--- config.mk ---
export PLATFORM = asap7
export DESIGN_NAME = mem_ctrl_mp
export DESIGN_NICKNAME = d
export VERILOG_FILES = /design/src/rtl/mem_pkg.sv /design/src/rtl/mem_rd_pipe.sv /design/src/rtl/mem_ctrl_mp.sv
export SDC_FILE = /design/constraint.sdc
export NUM_CORES = 1
export LEC_CHECK = 0
export ABC_AREA = 0
export BUFFER_PORTS_ARGS = -buffer_cell BUFx4_ASAP7_75t_R
export CAP_MARGIN = 20
export CORE_ASPECT_RATIO = 1.25
export CORE_MARGIN = 2
export CORE_UTILIZATION = 45
export CORNER = BC
export CTS_CLUSTER_SIZE = 40
export DETAILED_ROUTE_END_ITERATION = 8
export GPL_ROUTABILITY_DRIVEN = 0
export GPL_TIMING_DRIVEN = 0
export PLACE_DENSITY = 0.76
export REMOVE_ABC_BUFFERS = 1
export SETUP_SLACK_MARGIN = 30.0
export SYNTH_ARGS = -nofsm -noshare
export SYNTH_HDL_FRONTEND = slang
export SYNTH_SLANG_ARGS = --single-unit
--- constraint.sdc ---
# times in ps, capacitances in fF
create_clock -name clk -period 342 [get_ports clk]
set_input_delay 17.1 -clock clk [delete_from_list [all_inputs] [get_ports clk]]
set_output_delay 17.1 -clock clk [all_outputs]
set_load 1 [all_outputs]
--- src/rtl/mem_pkg.sv ---
// Shared encodings for the byte-serial multi-port memory controller.
// Size codes, FSM states, IO region tag and byte-count helper.
package mem_pkg;

  typedef enum logic [1:0] {
    SZ_B = 2'b00,
    SZ_H = 2'b01,
    SZ_W = 2'b10
  } sz_e;

  typedef enum logic [1:0] {
    IDLE,
    XFER,
    DONE
  } state_e;

  localparam logic [1:0] IO_REG = 2'b11;

  // sz 11 is treated as a word
  function automatic logic [2:0] nbytes(input logic [1:0] sz);
    unique case (sz)
      SZ_B:    return 3'd1;
      SZ_H:    return 3'd2;
      default: return 3'd4;
    endcase
  endfunction

endpackage

--- src/rtl/mem_rd_pipe.sv ---
// Read return pipe: tracks issued read bytes for RD_LAT edges,
// assembles returning bytes into lanes and extends the result.
module mem_rd_pipe
  import mem_pkg::*;
#(
  parameter int RD_LAT = 2
) (
  input  logic        clk,
  input  logic        rst,
  input  logic        flush,
  input  logic        push,
  input  logic [1:0]  push_idx,
  input  logic        push_last,
  input  logic [1:0]  sz,
  input  logic        sext,
  input  logic [7:0]  mem_din,
  output logic        fin,
  output logic [31:0] rdata
);

  logic [RD_LAT-1:0] v;
  logic [RD_LAT-1:0] lst;
  logic [1:0]        ix [RD_LAT];
  logic [31:0]       lanes;
  logic [31:0]       merged;
  logic              cap;

  assign cap = v[RD_LAT-1] & ~flush;
  assign fin = cap & lst[RD_LAT-1];

  always_comb begin
    merged = lanes;
    merged[{ix[RD_LAT-1], 3'b000} +: 8] = mem_din;
  end

  function automatic logic [31:0] ext(
    input logic [31:0] m,
    input logic [1:0]  s,
    input logic        sx
  );
    unique case (nbytes(s))
      3'd1:    return {{24{sx & m[7]}}, m[7:0]};
      3'd2:    return {{16{sx & m[15]}}, m[15:0]};
      default: return m;
    endcase
  endfunction

  always_ff @(posedge clk) begin
    if (rst) begin
      v     <= '0;
      lst   <= '0;
      lanes <= '0;
      rdata <= '0;
      for (int k = 0; k < RD_LAT; k++) ix[k] <= '0;
    end else begin
      v[0]   <= push & ~flush;
      ix[0]  <= push_idx;
      lst[0] <= push_last;
      for (int k = 1; k < RD_LAT; k++) begin
        v[k]   <= v[k-1] & ~flush;
        ix[k]  <= ix[k-1];
        lst[k] <= lst[k-1];
      end
      if (cap) lanes <= merged;
      if (fin) rdata <= ext(merged, sz, sext);
    end
  end

endmodule

--- src/rtl/mem_ctrl_mp.sv ---
// Multi-port byte-serial RAM controller: fixed-priority arbiter,
// issue FSM and write path; read returns go through mem_rd_pipe.
module mem_ctrl_mp
  import mem_pkg::*;
#(
  parameter int ADDR_W = 32,
  parameter int NPORT  = 3,
  parameter int RD_LAT = 2,
  parameter int IO_LSB = 16
) (
  input  logic                    clk,
  input  logic                    rst,
  input  logic [NPORT-1:0]        req,
  input  logic [NPORT-1:0]        we,
  input  logic [3*NPORT-1:0]      size,
  input  logic [ADDR_W*NPORT-1:0] addr,
  input  logic [32*NPORT-1:0]     wdata,
  output logic [31:0]             rdata,
  output logic [NPORT-1:0]        done,
  output logic                    busy,
  input  logic [7:0]              mem_din,
  output logic [7:0]              mem_dout,
  output logic [ADDR_W-1:0]       mem_a,
  output logic                    mem_wr,
  input  logic                    io_buffer_full
);

  state_e state, state_n;

  logic [2:0]        g, sel, dsel, cnt, cur_cnt, cur_n, n_l;
  logic [2:0]        size_s;
  logic [1:0]        sz_l;
  logic              we_l, sext_l, we_s, req_g, any, idle;
  logic              cur_we, io, abort, issue, stall, fire;
  logic              last, wr_last, rd_fin;
  logic [ADDR_W-1:0] addr_l, addr_s, addr_g, cur_addr, baddr;
  logic [31:0]       wdata_l, wdata_s, cur_wd;
  logic [NPORT-1:0]  done_n;

  // lowest index wins; also pick out the granted port's live inputs
  always_comb begin
    any     = 1'b0;
    sel     = '0;
    req_g   = 1'b0;
    addr_g  = '0;
    we_s    = 1'b0;
    size_s  = '0;
    addr_s  = '0;
    wdata_s = '0;
    for (int p = NPORT - 1; p >= 0; p--) begin
      if (req[p]) begin
        any = 1'b1;
        sel = 3'(p);
      end
    end
    for (int p = 0; p < NPORT; p++) begin
      if (g == 3'(p)) begin
        req_g  = req[p];
        addr_g = addr[ADDR_W*p +: ADDR_W];
      end
      if (sel == 3'(p)) begin
        we_s    = we[p];
        size_s  = size[3*p +: 3];
        addr_s  = addr[ADDR_W*p +: ADDR_W];
        wdata_s = wdata[32*p +: 32];
      end
    end
  end

  assign idle     = (state == IDLE);
  assign n_l      = nbytes(sz_l);
  assign cur_we   = idle ? we_s : we_l;
  assign cur_n    = idle ? nbytes(size_s[1:0]) : n_l;
  assign cur_addr = idle ? addr_s : addr_l;
  assign cur_wd   = idle ? wdata_s : wdata_l;
  assign cur_cnt  = idle ? 3'd0 : cnt;
  assign baddr    = cur_addr + ADDR_W'(cur_cnt);
  assign io       = (baddr[IO_LSB+1:IO_LSB] == IO_REG);

  assign abort = (state == XFER) & ~we_l
               & (~req_g | (addr_g != addr_l));
  assign issue = ((idle & any) | ((state == XFER) & (cnt < n_l)))
               & ~abort;
  assign stall   = cur_we & io & io_buffer_full;
  assign fire    = issue & ~stall;
  assign last    = (cur_cnt == cur_n - 3'd1);
  assign wr_last = fire & cur_we & last;
  assign dsel    = idle ? sel : g;
  assign busy    = (state != IDLE);

  always_comb begin
    state_n = state;
    unique case (state)
      IDLE:    if (any) state_n = wr_last ? DONE : XFER;
      XFER: begin
        if (abort)                 state_n = IDLE;
        else if (wr_last | rd_fin) state_n = DONE;
      end
      DONE:    state_n = IDLE;
      default: state_n = IDLE;
    endcase
    for (int p = 0; p < NPORT; p++)
      done_n[p] = (wr_last | rd_fin) & (dsel == 3'(p));
  end

  always_ff @(posedge clk) begin
    if (rst) begin
      state    <= IDLE;
      g        <= '0;
      cnt      <= '0;
      we_l     <= 1'b0;
      sz_l     <= '0;
      sext_l   <= 1'b0;
      addr_l   <= '0;
      wdata_l  <= '0;
      mem_a    <= '0;
      mem_dout <= '0;
      mem_wr   <= 1'b0;
      done     <= '0;
    end else begin
      state  <= state_n;
      done   <= done_n;
      mem_wr <= fire & cur_we;
      if (idle && any) begin
        g       <= sel;
        we_l    <= we_s;
        sz_l    <= size_s[1:0];
        sext_l  <= size_s[2];
        addr_l  <= addr_s;
        wdata_l <= wdata_s;
      end
      if (fire)      cnt <= cur_cnt + 3'd1;
      else if (idle) cnt <= '0;
      if (fire) begin
        mem_a <= baddr;
        if (cur_we) mem_dout <= cur_wd[{cur_cnt[1:0], 3'b000} +: 8];
      end
    end
  end

  mem_rd_pipe #(.RD_LAT(RD_LAT)) u_rd_pipe (
    .clk       (clk),
    .rst       (rst),
    .flush     (abort),
    .push      (fire & ~cur_we),
    .push_idx  (cur_cnt[1:0]),
    .push_last (last),
    .sz        (sz_l),
    .sext      (sext_l),
    .mem_din   (mem_din),
    .fin       (rd_fin),
    .rdata     (rdata)
  );

endmodule

; Word level (Yosys, flattened, before mapping)
; Memories as Yosys holds them, arrays and structs flattened.
; Cells that the tools add are included.
[totals]
register_bits = 188
latch_bits = 0
mem_count = 1
mem_bits_rw = 4
rom_bits = 0
[memory_table]
columns = memory, depth, width, read_ports, rd_ports_with_merged_regs, wr, line
row1 = u_rd_pipe.ix, 2, 2, 2, 0, 2, mem_rd_pipe.sv:23  ; logic [1:0] ix [RD_LAT];
[op_classes]
n_bitwise = 30
n_div = 0
multipliers = 0
mux = 47
n_lt_le_gt_ge = 1
shift = 3
n_eq_ne = 16
n_reduce_logical = 10
addsub = 4
[op_table]
columns = cell, n
row1 = $mux W32, 11
row2 = $pmux W32 S2, 1
row3 = $mux W3, 11
row4 = $add A32 B3 Y32, 1
row5 = $bwmux W32, 1
row6 = $ne A32 B32 Y1, 1
row7 = $shift A8 B7 Y32 const A, 1
row8 = $shiftx A32 B6 Y8, 1
row9 = $shiftx A8 B7 Y32, 1
row10 = $and A1 B1 Y1, 20
row11 = $mux W2, 7
row12 = $mux W1, 13
row13 = $eq A3 B1 Y1 const B, 4
row14 = $eq A3 B2 Y1 const B, 4
row15 = $pmux W3 S2, 2
row16 = $logic_not A3 Y1, 3
row17 = $neg A5 Y7, 1
row18 = $eq A2 B1 Y1 const B, 3
row19 = $logic_not A2 Y1, 3
row20 = $not A1 Y1, 5
row21 = $or A1 B1 Y1, 5
row22 = $pmux W2 S2, 1
row23 = $reduce_and A2 Y1, 2
row24 = $add A3 B1 Y3 const B, 1
row25 = 8 further kinds, 8

; Depth between registers and ports, before layout
; Gate-level depths: netlist of the first run.
[logic_depth]
ltp_word = 20
mapped_depth = 15
ltp_nobuf = 10

; Hierarchy
; From an unflattened synthesis of the first run, not the netlist that was laid out.
[hier_totals]
cells_unflattened = 1491
area_unflattened_um2 = 184.277
[modules_own_cells]
columns = module, seq_area_each_um2, area_each_um2, cells_each, n_inst
row1 = mem_ctrl_mp, 34.700, 132.051, 1107, 1
row2 = mem_rd_pipe, 20.995, 52.226, 384, 1

; Worst setup path before layout of the first run
; No wires, ideal clock.
[synth_timing]
path_kind = reg2reg
start = register state[1]
end = register mem_a[19]
setup_ps = 15.2
t_arrival_ps = 310.4
n_path_buf = 2
stages_incl_launch_ff = 13
required_time_ps = 326.8
path_slack_ps = 16.4
path_cell_list = DFFHQNx1 > AND2x2 > INVx1 > AND4x1 > AND4x1 > AND3x1 > BUFx3 > AND3x1 > BUFx3 > AND4x1 > XOR2x2 > AND3x1 > AO21x1
[synth_via]
elab_chain_cells = 8
[synth_lines]
columns = element, line
row1 = from (decl), mem_ctrl_mp.sv:28  ; state_e state, state_n;
row2 = from (signal assigned), mem_ctrl_mp.sv:121  ; state <= state_n;
row3 = $logic_not A2 Y1, mem_ctrl_mp.sv:70  ; assign idle = (state == IDLE);
row4 = $mux W32 or $mux W3 (tied branches), --
row5 = $add A32 B3 Y32, mem_ctrl_mp.sv:77  ; assign baddr = cur_addr + ADDR_W'(cur_cnt);
row6 = $eq A2 B2 Y1, mem_ctrl_mp.sv:78  ; assign io = (baddr[IO_LSB+1:IO_LSB] == IO_REG);
row7 = $and A1 B1 Y1 (2 in series), mem_ctrl_mp.sv:84  ; assign stall = cur_we & io & io_buffer_full;
row8 = $not A1 Y1, mem_ctrl_mp.sv:85  ; assign fire = issue & ~stall;
row9 = $and A1 B1 Y1, mem_ctrl_mp.sv:85
row10 = to (signal assigned), mem_ctrl_mp.sv:135  ; mem_a <= baddr;
row11 = to (decl), mem_ctrl_mp.sv:23  ; output logic [ADDR_W-1:0] mem_a,
; Several ways; a longest one is shown, not always the timed one.
; A chain may end at the register's enable or synchronous reset.

; Worst setup path in the final report of the first run
[layout_timing]
start = register g[0]
end = register u_rd_pipe.rdata[18]
[layout_via]
elab_chain_cells = 10
[layout_lines]
columns = element, line
row1 = from (decl), mem_ctrl_mp.sv:30  ; logic [2:0] g, sel, dsel, cnt, cur_cnt, cur_n, n_l;
row2 = from (signal assigned), mem_ctrl_mp.sv:125  ; g <= sel;
row3 = $logic_not A3 Y1, mem_ctrl_mp.sv:57  ; if (g == 3'(p)) begin
row4 = $mux W32 or $mux W1 (tied branches) (3 in series), mem_ctrl_mp.sv:57
row5 = $ne A32 B32 Y1 or $not A1 Y1 (tied branches), mem_ctrl_mp.sv:81  ; & (~req_g | (addr_g != addr_l));
row6 = $or A1 B1 Y1 (*), mem_ctrl_mp.sv:81
row7 = $and A1 B1 Y1 (*), mem_ctrl_mp.sv:81
row8 = $not A1 Y1 (*), mem_rd_pipe.sv:28  ; assign cap = v[RD_LAT-1] & ~flush;
row9 = $and A1 B1 Y1 (*), mem_rd_pipe.sv:28
row10 = $and A1 B1 Y1 (*), mem_rd_pipe.sv:29  ; assign fin = cap & lst[RD_LAT-1];
row11 = to (signal assigned), mem_rd_pipe.sv:65  ; if (fin) rdata <= ext(merged, sz, sext);
row12 = to (decl), mem_rd_pipe.sv:18  ; output logic [31:0] rdata
; Mark *: on every way between the ends. The rest lies on a longest branch, timed or not.

==> results of run 1 <==
## per-stage QoR
step / worst slack (ps) / hold WS [ps]
floorplan: -215.0 / 11.83
global placement: -397.6 / 33.46
detailed placement: -313.2 / 33.07
CTS: 13.08 / 0.3342
global route: -3.287 / 1.034
finish: -0.9182 / 3.602
## power breakdown
part	internal [W]	switching (W)	total, W
sequential	0.00109	0.000113	0.00120
combinational	0.000967	0.000790	0.00176
clock	0.000587	0.000377	0.000964
total	0.00264	0.00128	0.00392
## worst register-to-register path: cells and delay by family, from the launching register on
kind / cells / stage delay [ps]
XOR/XNOR: 1 / 19
flip-flops: 1 / 42
AO/OA/AOI/OAI: 4 / 78
buffers and inverters: 3 / 59
AND/OR/NAND/NOR: 5 / 134
## cell families after synthesis
family,after synthesis,share of synthesized area [%]
and+or+nand+nor,494,23.97
buffers and inverters,266,8.854
AOI/OAI and AO/OA,546,33.68
xor gates and xnor gates,41,3.537
DFF,191,29.96
## worst max-delay path by stage
stage / to
floorplan: addr_l[8]
global placement: cnt[0]
detailed placement: mem_a[2]
CTS: u_rd_pipe.rdata[18]
global route: u_rd_pipe.rdata[17]
finish: u_rd_pipe.rdata[18]
## flip-flops by register name, indices dropped and copies added (netlist names), 3 cells and up
name and count:
wdata_l 32, done 3, addr_l 32, cnt 3, mem_dout 8, mem_a 32, u_rd_pipe.lanes 32, u_rd_pipe.ix 4
u_rd_pipe.rdata 32
## layout make-up
| cell class | count | area (µm²) |
|---|---|---|
| fillers | 1969 | 160.9 |
| clock buffers | 24 | 6.823 |
| repair buffers | 517 | 52.12 |
| inverters | 127 | 5.949 |
| clock inverters | 6 | 1.312 |
| well taps | 166 | 4.841 |
| multi-input cells | 1091 | 117.6 |
| flip-flops and latches | 191 | 55.80 |
## routing by layer
metal	routed length (µm)	share of wire [%]
M7	7	0.12
M6	0	0
M5	365	6.1
M4	662	11
M3	2942	49
M2	1992	33
## timing repair
action	in CTS	in global routing
hold endpoints to repair	100	0
setup buffers	58	8
pin swaps	38	16
setup endpoints to repair	184	114
resized for setup	88	16
hold buffers	138	0
gates cloned	15	1
## cells in the mapped netlist (20+ instances only)
cell type | number | area, µm²
AND2x2_ASAP7_75t_R | 80 | 6.998
AND3x1_ASAP7_75t_R | 57 | 4.986
AO21x1_ASAP7_75t_R | 197 | 17.23
AO22x1_ASAP7_75t_R | 29 | 3.805
AO32x1_ASAP7_75t_R | 36 | 4.199
AOI221x1_ASAP7_75t_R | 30 | 6.124
BUFx2_ASAP7_75t_R | 119 | 8.675
DFFHQNx1_ASAP7_75t_R | 191 | 55.70
INVx1_ASAP7_75t_R | 123 | 5.380
NAND2x1_ASAP7_75t_R | 135 | 11.81
NOR2x1_ASAP7_75t_R | 104 | 9.098
OA211x2_ASAP7_75t_R | 108 | 12.60
OA21x2_ASAP7_75t_R | 73 | 7.450
OR2x2_ASAP7_75t_R | 32 | 2.799
OR3x1_ASAP7_75t_R | 49 | 4.287
XNOR2x2_ASAP7_75t_R | 21 | 3.368
XOR2x2_ASAP7_75t_R | 20 | 3.208
==> run_summary.xml, run 1 <==
<?xml version="1.0" encoding="UTF-8"?>
<metrics>
  <group name="sta">
    <metric name="finalSetupViolations" unit="">5</metric>
    <metric name="slew_at_the_pin_closest_to_its_max_slew_limit" unit="ps">220.9</metric>
    <metric name="final.min_clock_period" unit="ps">342.9</metric>
    <metric name="fmax" unit="GHz">2.916</metric>
    <metric name="unrepaired_setup_endpoints_after_global_routing" unit="">true</metric>
    <metric name="hold_violations" unit="">0</metric>
    <metric name="maxSlewHeadroom" unit="%">30.96</metric>
    <metric name="final-max-slew-violation-count" unit="">0</metric>
    <metric name="skew" unit="ps">6.183</metric>
    <metric name="postLayoutSetupSlackWorst" unit="ps">-0.9182</metric>
    <metric name="setup_total_negative_slack" unit="ps">-2.617</metric>
    <metric name="fin_crit_sh" unit="%">100.3</metric>
  </group>
  <group name="setup_path">
    <metric name="worstPathCellList" unit="">BUFx6f &gt; BUFx12f &gt; AND2x4 &gt; AO21x1 &gt; AO21x1 &gt; XNOR2x2 &gt; OR4x1 &gt; OR5x2 &gt; OA31x2 &gt; OR2x6 &gt; NOR2x2 &gt; BUFx6f &gt; AOI221x1</metric>
    <metric name="cp.buffers_inverters" unit="">3</metric>
    <metric name="rr_endpoint" unit="">u_rd_pipe.rdata[18]</metric>
    <metric name="worst_path_largest_cell_delay" unit="ps">42</metric>
    <metric name="timing.critical_path.required" unit="ps">392</metric>
    <metric name="timing.critical_path.from_type" unit="">flop</metric>
    <metric name="worstPathArrival" unit="ps">393</metric>
    <metric name="endpoint_kind" unit="">flop</metric>
    <metric name="critical_path.startpoint" unit="">g[0]</metric>
    <metric name="largest_delay_contributor_family_on_the_critical_path" unit="">simple AND/OR/NAND/NOR gates</metric>
    <metric name="path_type_of_the_worst_setup_path" unit="">flop to flop</metric>
    <metric name="critical_path_depth" unit="">13</metric>
    <metric name="reg2reg_from" unit="">g[0]</metric>
    <metric name="worstPathMaxFanout" unit="">13</metric>
    <metric name="r2r.worst_path.cells" unit="">13</metric>
    <metric name="setup.reg_to_reg.worst_slack" unit="ps">-0.9</metric>
    <metric name="crit_path_slowest_cell" unit="">DFFHQNx2_ASAP7_75t_R</metric>
  </group>
  <group name="pwr">
    <metric name="leakagePower" unit="nW">164.4</metric>
    <metric name="vdd_ir_drop_max" unit="mV">7.218</metric>
    <metric name="finalPower" unit="W">0.003924</metric>
    <metric name="power.density_cell_area" unit="nW/µm²">16050</metric>
  </group>
  <group name="run_status">
    <metric name="violated_checks" unit="">setup timing</metric>
    <metric name="status" unit="">finished with violations</metric>
  </group>
  <group name="floorplanning">
    <metric name="total_die_area" unit="µm²">592.7</metric>
    <metric name="die_w" unit="µm">22.18</metric>
    <metric name="io-pin-count" unit="">295</metric>
    <metric name="floorplan.die.height" unit="µm">26.72</metric>
    <metric name="start_util" unit="%">45.86</metric>
    <metric name="core_area" unit="µm²">405.4</metric>
    <metric name="fp-row-count" unit="">83</metric>
  </group>
  <group name="logic_synthesis">
    <metric name="synthDistinctLibCells" unit="">41</metric>
    <metric name="synthCells" unit="">1538</metric>
    <metric name="synth-seq-area-share" unit="%">29.96</metric>
    <metric name="syn-mean-instance-area" unit="µm²">0.1209</metric>
    <metric name="postSynthRegisterBits" unit="">191</metric>
    <metric name="ys.flop_type" unit="">DFFHQNx1_ASAP7_75t_R</metric>
    <metric name="async_reset_ff_share" unit="%">0</metric>
    <metric name="synth-warning-count" unit="">1</metric>
    <metric name="synthesis.area" unit="µm²">185.9</metric>
  </group>
  <group name="cells_and_area">
    <metric name="layout.cells.most_common" unit="">BUFx4_ASAP7_75t_R</metric>
    <metric name="nNetsFinal" unit="">2163</metric>
    <metric name="postLayoutCoreUtil" unit="%">60.30</metric>
    <metric name="area_growth_syn_to_layout" unit="%">31.50</metric>
    <metric name="layout.cells.most_common_list" unit="">BUFx4_ASAP7_75t_R, AO21x1_ASAP7_75t_R, DFFHQNx1_ASAP7_75t_R</metric>
    <metric name="finish.instance_area" unit="µm²">244.5</metric>
    <metric name="post_route_cells_drive_above_1_share" unit="%">48.72</metric>
    <metric name="non_filler_cells_final" unit="">2122</metric>
    <metric name="diodes" unit="">0</metric>
  </group>
  <group name="hold_path">
    <metric name="hold_path_class" unit="">input port to flop</metric>
    <metric name="timing.hold.worst_endpoint" unit="">wdata_l[14]</metric>
    <metric name="worst_hold_path.num_cells" unit="">4</metric>
    <metric name="min_from" unit="">wdata[46]</metric>
  </group>
  <group name="clock_network">
    <metric name="ctsHtreeMaxLevel" unit="">4</metric>
    <metric name="cts_max_path_buffers" unit="">2</metric>
    <metric name="insertion_delay" unit="ps">62</metric>
    <metric name="cts.reportedPaths.clkPinSlew" unit="ps">14</metric>
    <metric name="cts_sinks" unit="">191</metric>
    <metric name="root_buffer_master" unit="">BUFx8_ASAP7_75t_R</metric>
    <metric name="cts_made_buffers" unit="">17</metric>
    <metric name="cts_tree" unit="">built</metric>
  </group>
  <group name="detailed_routing">
    <metric name="routedWlPerCell" unit="µm">2.813</metric>
    <metric name="vias" unit="">16793</metric>
    <metric name="detailedRoute.firstIterationViolations" unit="">352</metric>
    <metric name="detail-route-antenna-nets" unit="">0</metric>
    <metric name="routed_wl" unit="µm">5970</metric>
    <metric name="detailedRoute.firstPassIterationCount" unit="">4</metric>
    <metric name="vias_per_cell" unit="">7.914</metric>
    <metric name="post-route-drc-count" unit="">0</metric>
  </group>
  <group name="placement">
    <metric name="dp_hpwl" unit="µm">3847</metric>
    <metric name="number_of_port_buffers" unit="">294</metric>
    <metric name="numPlacedInstances" unit="">1872</metric>
    <metric name="dpl-instance-area" unit="µm²">213.4</metric>
  </group>
  <group name="global_routing">
    <metric name="gr-usage-m4" unit="%">3.732</metric>
    <metric name="grt.total_usage" unit="%">11.85</metric>
    <metric name="grt_pass1_wl" unit="µm">8742</metric>
    <metric name="grt_overflow" unit="">0</metric>
    <metric name="globalRoutem3Util" unit="%">24.90</metric>
    <metric name="global_route.peak_usage_layer" unit="">M3</metric>
    <metric name="groute.layer.m2.usage" unit="%">24.00</metric>
    <metric name="grt_pass1_vias" unit="">15394</metric>
    <metric name="pin_count_of_the_biggest_net_entering_global_routing" unit="">74</metric>
  </group>
  <group name="flow_run">
    <metric name="drv.max_cap_violation_count" unit="">0</metric>
  </group>
</metrics>
(Power assumes the default switching activity.)
==> run 2, diff against run 1 <==
Clock period 342 ps to 440 ps, I/O delays scaled along.
==> run 2 against run 1 <==
Net effect:
- the run now ends clean
- clock skew down 0.29 ps
- non-clock buffer count shrank 106
- utilization fell by 3.3 points
- via count decreased by 5.7%
- sequential power down 22%
==> run_summary.xml, run 2 (synthesis results as in run 1) <==
<?xml version="1.0" encoding="UTF-8"?>
<metrics>
  <group name="setup_path">
    <metric name="endpoint_kind" unit="">flop</metric>
    <metric name="setup.reg_to_reg.worst_slack" unit="ps">32</metric>
    <metric name="timing.critical_path.from_type" unit="">flop</metric>
    <metric name="reg2reg_from" unit="">state[1]</metric>
    <metric name="r2r.worst_path.cells" unit="">11</metric>
    <metric name="worstPathMaxFanout" unit="">37</metric>
    <metric name="path_type_of_the_worst_setup_path" unit="">flop to flop</metric>
    <metric name="worstPathArrival" unit="ps">464</metric>
    <metric name="rr_endpoint" unit="">mem_a[2]</metric>
    <metric name="timing.critical_path.required" unit="ps">496</metric>
  </group>
  <group name="detailed_routing">
    <metric name="m2_wire_length" unit="µm">1923</metric>
    <metric name="vias_per_cell" unit="">7.882</metric>
    <metric name="routed_wl" unit="µm">5583</metric>
    <metric name="route.m4.wl" unit="µm">598</metric>
    <metric name="m3WireLength" unit="µm">2726</metric>
    <metric name="vias" unit="">15842</metric>
    <metric name="post-route-drc-count" unit="">0</metric>
    <metric name="detailedRoute.firstIterationViolations" unit="">431</metric>
    <metric name="detail-route-antenna-nets" unit="">0</metric>
    <metric name="routedWlPerCell" unit="µm">2.778</metric>
    <metric name="detailedRoute.firstPassIterationCount" unit="">4</metric>
  </group>
  <group name="cells_and_area">
    <metric name="finish.instance_area" unit="µm²">231.2</metric>
    <metric name="post_route_cells_drive_above_1_share" unit="%">44.52</metric>
    <metric name="layout.cells.most_common_list" unit="">BUFx4_ASAP7_75t_R, AO21x1_ASAP7_75t_R, DFFHQNx1_ASAP7_75t_R</metric>
    <metric name="num-fill-cells" unit="">2021</metric>
    <metric name="register_area" unit="µm²">55.75</metric>
    <metric name="area_growth_syn_to_layout" unit="%">24.34</metric>
    <metric name="layout.cells.most_common" unit="">BUFx4_ASAP7_75t_R</metric>
    <metric name="diodes" unit="">0</metric>
    <metric name="nNetsFinal" unit="">2051</metric>
    <metric name="multi_input_comb_area" unit="µm²">114.9</metric>
  </group>
  <group name="sta">
    <metric name="finalSetupViolations" unit="">0</metric>
    <metric name="skew" unit="ps">5.888</metric>
    <metric name="final-max-slew-violation-count" unit="">0</metric>
    <metric name="hold_violations" unit="">0</metric>
    <metric name="slew_at_the_pin_closest_to_its_max_slew_limit" unit="ps">229.1</metric>
    <metric name="unrepaired_setup_endpoints_after_global_routing" unit="">false</metric>
    <metric name="final.min_clock_period" unit="ps">408.4</metric>
    <metric name="postLayoutSetupSlackWorst" unit="ps">31.62</metric>
    <metric name="fmax" unit="GHz">2.449</metric>
    <metric name="fin_crit_sh" unit="%">92.81</metric>
    <metric name="maxSlewHeadroom" unit="%">28.42</metric>
    <metric name="setup_total_negative_slack" unit="ps">0</metric>
  </group>
  <group name="flow_run">
    <metric name="drv.max_cap_violation_count" unit="">0</metric>
  </group>
  <group name="hold_path">
    <metric name="worst_hold_path.num_cells" unit="">4</metric>
    <metric name="min_from" unit="">we[0]</metric>
    <metric name="timing.hold.worst_endpoint" unit="">we_l</metric>
    <metric name="hold_path_class" unit="">input port to flop</metric>
  </group>
  <group name="global_routing">
    <metric name="pin_count_of_the_biggest_net_entering_global_routing" unit="">74</metric>
    <metric name="grt.total_usage" unit="%">11.10</metric>
    <metric name="grt_pass1_wl" unit="µm">8218</metric>
    <metric name="globalRoutem3Util" unit="%">23.03</metric>
    <metric name="gr-usage-m4" unit="%">3.389</metric>
    <metric name="grt_pass1_vias" unit="">14566</metric>
    <metric name="grt_overflow" unit="">0</metric>
    <metric name="global_route.peak_usage_layer" unit="">M3</metric>
    <metric name="groute.layer.m2.usage" unit="%">23.02</metric>
  </group>
  <group name="pwr">
    <metric name="p_sw_share" unit="%">32.55</metric>
    <metric name="finalPower" unit="W">0.002902</metric>
    <metric name="p_clk_share" unit="%">25.8</metric>
    <metric name="share_comb_of_total_power" unit="%">42.0</metric>
    <metric name="power_switching" unit="W">0.0009445</metric>
    <metric name="vdd_ir_drop_max" unit="mV">5.764</metric>
    <metric name="seq_power_share" unit="%">32.3</metric>
    <metric name="leakagePower" unit="nW">149.7</metric>
    <metric name="internal-power" unit="W">0.001957</metric>
    <metric name="power.density_cell_area" unit="nW/µm²">12550</metric>
  </group>
  <group name="clock_network">
    <metric name="ctsHtreeMaxLevel" unit="">4</metric>
    <metric name="cts.reportedPaths.clkPinSlew" unit="ps">13</metric>
    <metric name="insertion_delay" unit="ps">62</metric>
    <metric name="cts_max_path_buffers" unit="">2</metric>
    <metric name="root_buffer_master" unit="">BUFx8_ASAP7_75t_R</metric>
    <metric name="cts_sinks" unit="">191</metric>
    <metric name="cts_tree" unit="">built</metric>
    <metric name="cts_made_buffers" unit="">17</metric>
  </group>
  <group name="placement">
    <metric name="dp_worst_setup_slack" unit="ps">-215.2</metric>
    <metric name="number_of_port_buffers" unit="">294</metric>
    <metric name="dp_hpwl" unit="µm">3847</metric>
    <metric name="dpl-instance-area" unit="µm²">213.4</metric>
  </group>
  <group name="run_status">
    <metric name="status" unit="">complete, no violations</metric>
  </group>
  <group name="floorplanning">
    <metric name="fp-row-count" unit="">83</metric>
    <metric name="die_w" unit="µm">22.18</metric>
    <metric name="floorplan.die.height" unit="µm">26.72</metric>
    <metric name="start_util" unit="%">45.86</metric>
    <metric name="io-pin-count" unit="">295</metric>
    <metric name="total_die_area" unit="µm²">592.7</metric>
    <metric name="core_area" unit="µm²">405.4</metric>
  </group>
</metrics>
run 2: worst max path at each step:
stage	from	endpoint	slack (ps)	cells after the start
2_1_floorplan	state[0]	addr_l[8]	-117	6
3_3_place_gp	req[0]	cnt[0]	-304	11
3_5_place_dp	state[1]	mem_a[2]	-215	9
4_1_cts	g[1]	u_rd_pipe.rdata[18]	33	10
5_1_grt	state[1]	mem_a[1]	32	11
6_report	state[1]	mem_a[2]	32	11
run 2: what timing repair did:
item	CTS	global route
hold buffers	89	1
pin swaps	2	1
setup endpoints to repair	175	19
gates cloned	4	0
endpoints found under the hold margin	62	1
setup buffers	8	6
gates resized for setup	23	1
run 2: cell type report:
type | instances | share of cell area [%]
repair buffers | 411 | 17.96
multi-input cells | 1085 | 49.71
inverters | 127 | 2.592
clock buffers | 24 | 2.952
flip-flops and latches | 191 | 24.12
well taps | 166 | 2.094
clock inverters | 6 | 0.5676
run 2: per-stage QoR:
stage | hold slack [ps] | std cells | utilization [%]
2_1_floorplan | 16.73 | 1399 | -
3_5_place_dp | 33.07 | 1872 | 52.64
6_report | 2.743 | 2010 | 57.02
5_1_grt | 1.197 | 2010 | 57.02
4_1_cts | 0.07595 | 2003 | 56.86
3_3_place_gp | 33.46 | 1859 | 51.78
run 2: worst max-delay path, cell delays in order (launching register included):
cell and delay (ps):
DFFHQNx1_ASAP7_75t_R 50, AND2x6_ASAP7_75t_R 35, NOR2x1_ASAP7_75t_R 20, AND4x1_ASAP7_75t_R 32, AND4x1_ASAP7_75t_R 32, AND3x2_ASAP7_75t_R 38
AO21x1_ASAP7_75t_R 27, NAND3x2_ASAP7_75t_R 23, OA211x2_ASAP7_75t_R 43, BUFx3_ASAP7_75t_R 20, OR2x2_ASAP7_75t_R 19, OA211x2_ASAP7_75t_R 24
run 2: power groups by stage:
stage / clock network [W] / logic [W] / registers [W]
4_1_cts: 0.000755 / 0.00121 / 0.000939
3_5_place_dp: 0 / 0.00115 / 0.000958
3_3_place_gp: 0 / 0.00117 / 0.000976
5_1_grt: 0.000772 / 0.00126 / 0.000943
2_1_floorplan: 0 / 0.000865 / 0.000963
6_report: 0.000747 / 0.00122 / 0.000937
run 2: metal layers:
layer / part of all wire [%] / vias up
M1: - / 6004
M2: 34 / 8499
M3: 49 / 1108
M4: 11 / 227
M5: 5.9 / 2
M6: 0 / 2
M7: 0.13 / -
==> run 3, diff against run 2 <==
Settings changed: SYNTH_HIERARCHICAL set to 1, SYNTH_MINIMUM_KEEP_SIZE set to 0.
==> run 3 against run 2 <==
Net effect:
- hold slack better by 1.3 ps
- wire length is 6.3% lower
- synthesized area is 0.88% lower
- first-iteration DRC count is 16% lower
- largest cell class unchanged
- global-route usage is 0.78 points lower
- cell area is 2.6% lower
==> run_summary.xml, run 3 <==
<?xml version="1.0" encoding="UTF-8"?>
<metrics>
  <group name="floorplanning">
    <metric name="start_util" unit="%">45.59</metric>
    <metric name="core_area" unit="µm²">404.2</metric>
    <metric name="total_die_area" unit="µm²">588.4</metric>
    <metric name="fp-row-count" unit="">83</metric>
    <metric name="die_w" unit="µm">22.10</metric>
    <metric name="floorplan.die.height" unit="µm">26.62</metric>
    <metric name="io-pin-count" unit="">295</metric>
  </group>
  <group name="detailed_routing">
    <metric name="detailedRoute.firstPassIterationCount" unit="">4</metric>
    <metric name="routedWlPerCell" unit="µm">2.708</metric>
    <metric name="vias" unit="">15332</metric>
    <metric name="routed_wl" unit="µm">5231</metric>
    <metric name="detail-route-antenna-nets" unit="">0</metric>
    <metric name="detailedRoute.firstIterationViolations" unit="">363</metric>
    <metric name="post-route-drc-count" unit="">0</metric>
    <metric name="vias_per_cell" unit="">7.936</metric>
  </group>
  <group name="pwr">
    <metric name="seq_power_share" unit="%">33.1</metric>
    <metric name="p_sw_share" unit="%">33.92</metric>
    <metric name="leakagePower" unit="nW">145.9</metric>
    <metric name="power.density_cell_area" unit="nW/µm²">13270</metric>
    <metric name="vdd_ir_drop_max" unit="mV">5.243</metric>
    <metric name="internal-power" unit="W">0.001975</metric>
    <metric name="share_comb_of_total_power" unit="%">42.1</metric>
    <metric name="p_clk_share" unit="%">24.8</metric>
    <metric name="finalPower" unit="W">0.002989</metric>
    <metric name="power_switching" unit="W">0.001014</metric>
  </group>
  <group name="logic_synthesis">
    <metric name="synth_top_area_share" unit="%">30.22</metric>
    <metric name="postSynthRegisterBits" unit="">191</metric>
    <metric name="synthCells" unit="">1491</metric>
    <metric name="async_reset_ff_share" unit="%">0</metric>
    <metric name="synthDistinctLibCells" unit="">46</metric>
    <metric name="syn-mean-instance-area" unit="µm²">0.1236</metric>
    <metric name="synthesis.area" unit="µm²">184.3</metric>
    <metric name="ys.flop_type" unit="">DFFHQNx1_ASAP7_75t_R</metric>
    <metric name="synth.cells.most_frequent" unit="">DFFHQNx1_ASAP7_75t_R, NAND2x1_ASAP7_75t_R, AO21x1_ASAP7_75t_R</metric>
    <metric name="post-synth-top-count-cell" unit="">DFFHQNx1_ASAP7_75t_R</metric>
    <metric name="synth-seq-area-share" unit="%">30.22</metric>
    <metric name="synth_top_area_cell" unit="">DFFHQNx1_ASAP7_75t_R</metric>
    <metric name="synth.top_cells.by_area" unit="">DFFHQNx1_ASAP7_75t_R, OA211x2_ASAP7_75t_R, NAND2x1_ASAP7_75t_R, AO21x1_ASAP7_75t_R, OA21x2_ASAP7_75t_R</metric>
    <metric name="synth-warning-count" unit="">33</metric>
  </group>
  <group name="flow_run">
    <metric name="drv.max_cap_violation_count" unit="">0</metric>
  </group>
  <group name="placement">
    <metric name="dp_hpwl" unit="µm">3613</metric>
    <metric name="numPlacedInstances" unit="">1824</metric>
    <metric name="number_of_port_buffers" unit="">294</metric>
  </group>
  <group name="sta">
    <metric name="unrepaired_setup_endpoints_after_global_routing" unit="">false</metric>
    <metric name="hold_violations" unit="">0</metric>
    <metric name="fmax" unit="GHz">2.455</metric>
    <metric name="skew" unit="ps">7.559</metric>
    <metric name="fin_crit_sh" unit="%">92.57</metric>
    <metric name="maxSlewHeadroom" unit="%">13.78</metric>
    <metric name="final.min_clock_period" unit="ps">407.3</metric>
    <metric name="slew_at_the_pin_closest_to_its_max_slew_limit" unit="ps">275.9</metric>
    <metric name="final-max-slew-violation-count" unit="">0</metric>
    <metric name="setup_total_negative_slack" unit="ps">0</metric>
    <metric name="finalSetupViolations" unit="">0</metric>
    <metric name="whs" unit="ps">4.043</metric>
  </group>
  <group name="clock_network">
    <metric name="cts.reportedPaths.clkPinSlew" unit="ps">14</metric>
    <metric name="ctsHtreeMaxLevel" unit="">4</metric>
    <metric name="cts_made_buffers" unit="">17</metric>
    <metric name="insertion_delay" unit="ps">63</metric>
    <metric name="cts_sinks" unit="">191</metric>
    <metric name="cts_tree" unit="">built</metric>
    <metric name="cts_max_path_buffers" unit="">2</metric>
    <metric name="root_buffer_master" unit="">BUFx8_ASAP7_75t_R</metric>
  </group>
  <group name="setup_path">
    <metric name="worstPathMaxFanout" unit="">62</metric>
    <metric name="timing.critical_path.required" unit="ps">496</metric>
    <metric name="worstPathArrival" unit="ps">463</metric>
    <metric name="endpoint_kind" unit="">flop</metric>
    <metric name="path_type_of_the_worst_setup_path" unit="">input port to flop</metric>
    <metric name="setup.reg_to_reg.worst_slack" unit="ps">38</metric>
    <metric name="timing.critical_path.from_type" unit="">input port</metric>
  </group>
  <group name="cells_and_area">
    <metric name="nNetsFinal" unit="">1971</metric>
    <metric name="diodes" unit="">0</metric>
    <metric name="non_filler_cells_final" unit="">1932</metric>
    <metric name="layout.cells.most_common_list" unit="">BUFx4_ASAP7_75t_R, DFFHQNx1_ASAP7_75t_R, NAND2x1_ASAP7_75t_R</metric>
    <metric name="postLayoutCoreUtil" unit="%">55.72</metric>
    <metric name="layout.cells.most_common" unit="">BUFx4_ASAP7_75t_R</metric>
    <metric name="post_route_cells_drive_above_1_share" unit="%">45.64</metric>
    <metric name="area_growth_syn_to_layout" unit="%">22.21</metric>
  </group>
  <group name="hold_path">
    <metric name="hold_path_class" unit="">input port to flop</metric>
  </group>
  <group name="global_routing">
    <metric name="grt_overflow" unit="">0</metric>
    <metric name="grt.total_usage" unit="%">10.32</metric>
    <metric name="grt_pass1_wl" unit="µm">7742</metric>
    <metric name="grt_pass1_vias" unit="">14149</metric>
    <metric name="pin_count_of_the_biggest_net_entering_global_routing" unit="">63</metric>
  </group>
  <group name="run_status">
    <metric name="status" unit="">complete, no violations</metric>
  </group>
</metrics>
## run 3: cell types whose count changed after synthesis, sizes merged, moves of 20 or more
| cell | before | now |
|---|---|---|
| AO21 | 197 | 156 |
| AO32 | 36 | 59 |
| AOI211 | 2 | 32 |
| AOI221 | 30 | 5 |
| NAND2 | 135 | 161 |
| NOR2 | 106 | 42 |
| OA211 | 108 | 132 |
| OR2 | 32 | 6 |
| XOR2 | 20 | 40 |
## run 3: area by class of cell
cell class              count  area, µm²
well taps                 166      4.841
multi-input cells        1031      111.9
fillers                  2044      179.0
repair buffers            373      37.54
flip-flops and latches    191      55.78
clock buffers              20      5.934
inverters                 139      6.678
clock inverters            12      2.537
## run 3: worst paths after layout
kind                       from                  to  cells after the start
max                      req[0]         mem_dout[6]                     13
min                   wdata[15]         wdata_l[15]                      4
max reg2reg            state[0]           mem_a[20]                     11
min reg2reg  u_rd_pipe/ix[0][0]  u_rd_pipe/ix[0][2]                      1
## run 3: power groups by stage
stage | Combinational, W | Clock [W] | Sequential, W
after detailed placement | 0.00122 | 0 | 0.00101
after global routing | 0.00131 | 0.000768 | 0.000995
final | 0.00126 | 0.000743 | 0.000988
after CTS | 0.00125 | 0.000749 | 0.000989
after global placement | 0.00130 | 0 | 0.00101
after floorplan | 0.000973 | 0 | 0.000997
## run 3: layer usage
layer	vias up	wire length [µm]	share of wire, %	track usage, %
M3	1116	2447	47	20.53
M6	2	11	0.21	0.4391
M1	5842	-	-	-
M4	186	663	13	4.350
M7	-	5	0.096	0.09537
M2	8180	1802	34	21.33
M5	6	300	5.7	3.904
## run 3: kinds of logic after synthesis
kind of cell / Yosys count / share of synthesized area [%]
AOI/OAI and AO/OA: 552 / 34.77
and+or+nand+nor: 421 / 20.79
buffers and inverters: 272 / 9.431
DFF: 191 / 30.22
xor gates and xnor gates: 54 / 4.708
adders and majority gates: 1 / 0.07121
## run 3: critical path: stages
cell and delay, ps:
BUFx4_ASAP7_75t_R 24, INVx3_ASAP7_75t_R 32, NAND2x2_ASAP7_75t_R 34, AO32x1_ASAP7_75t_R 55, AO21x1_ASAP7_75t_R 22, NOR2x1_ASAP7_75t_R 9
AO21x1_ASAP7_75t_R 46, NOR2x1_ASAP7_75t_R 26, AO221x2_ASAP7_75t_R 39, BUFx6f_ASAP7_75t_R 19, BUFx3_ASAP7_75t_R 16, OR3x1_ASAP7_75t_R 19
OA211x2_ASAP7_75t_R 25
## run 3: through the flow
| stage | instance area [µm²] | setup slack (ps) |
|---|---|---|
| 2_1_floorplan | 173.2 | -196.7 |
| 3_3_place_gp | 208.0 | -341.3 |
| 3_5_place_dp | 209.9 | -198.2 |
| 4_1_cts | 224.7 | 35.61 |
| 5_1_grt | 225.2 | 30.30 |
| 6_report | 225.2 | 32.70 |
## run 3: repair_timing
action                                  CTS  global route
hold buffers                             65             0
resized for setup                        19            11
endpoints found under the hold margin    53             0
setup buffers                             8             0
cloned                                    2             1
pin swaps                                 3             0
endpoints found under the setup margin  115            74
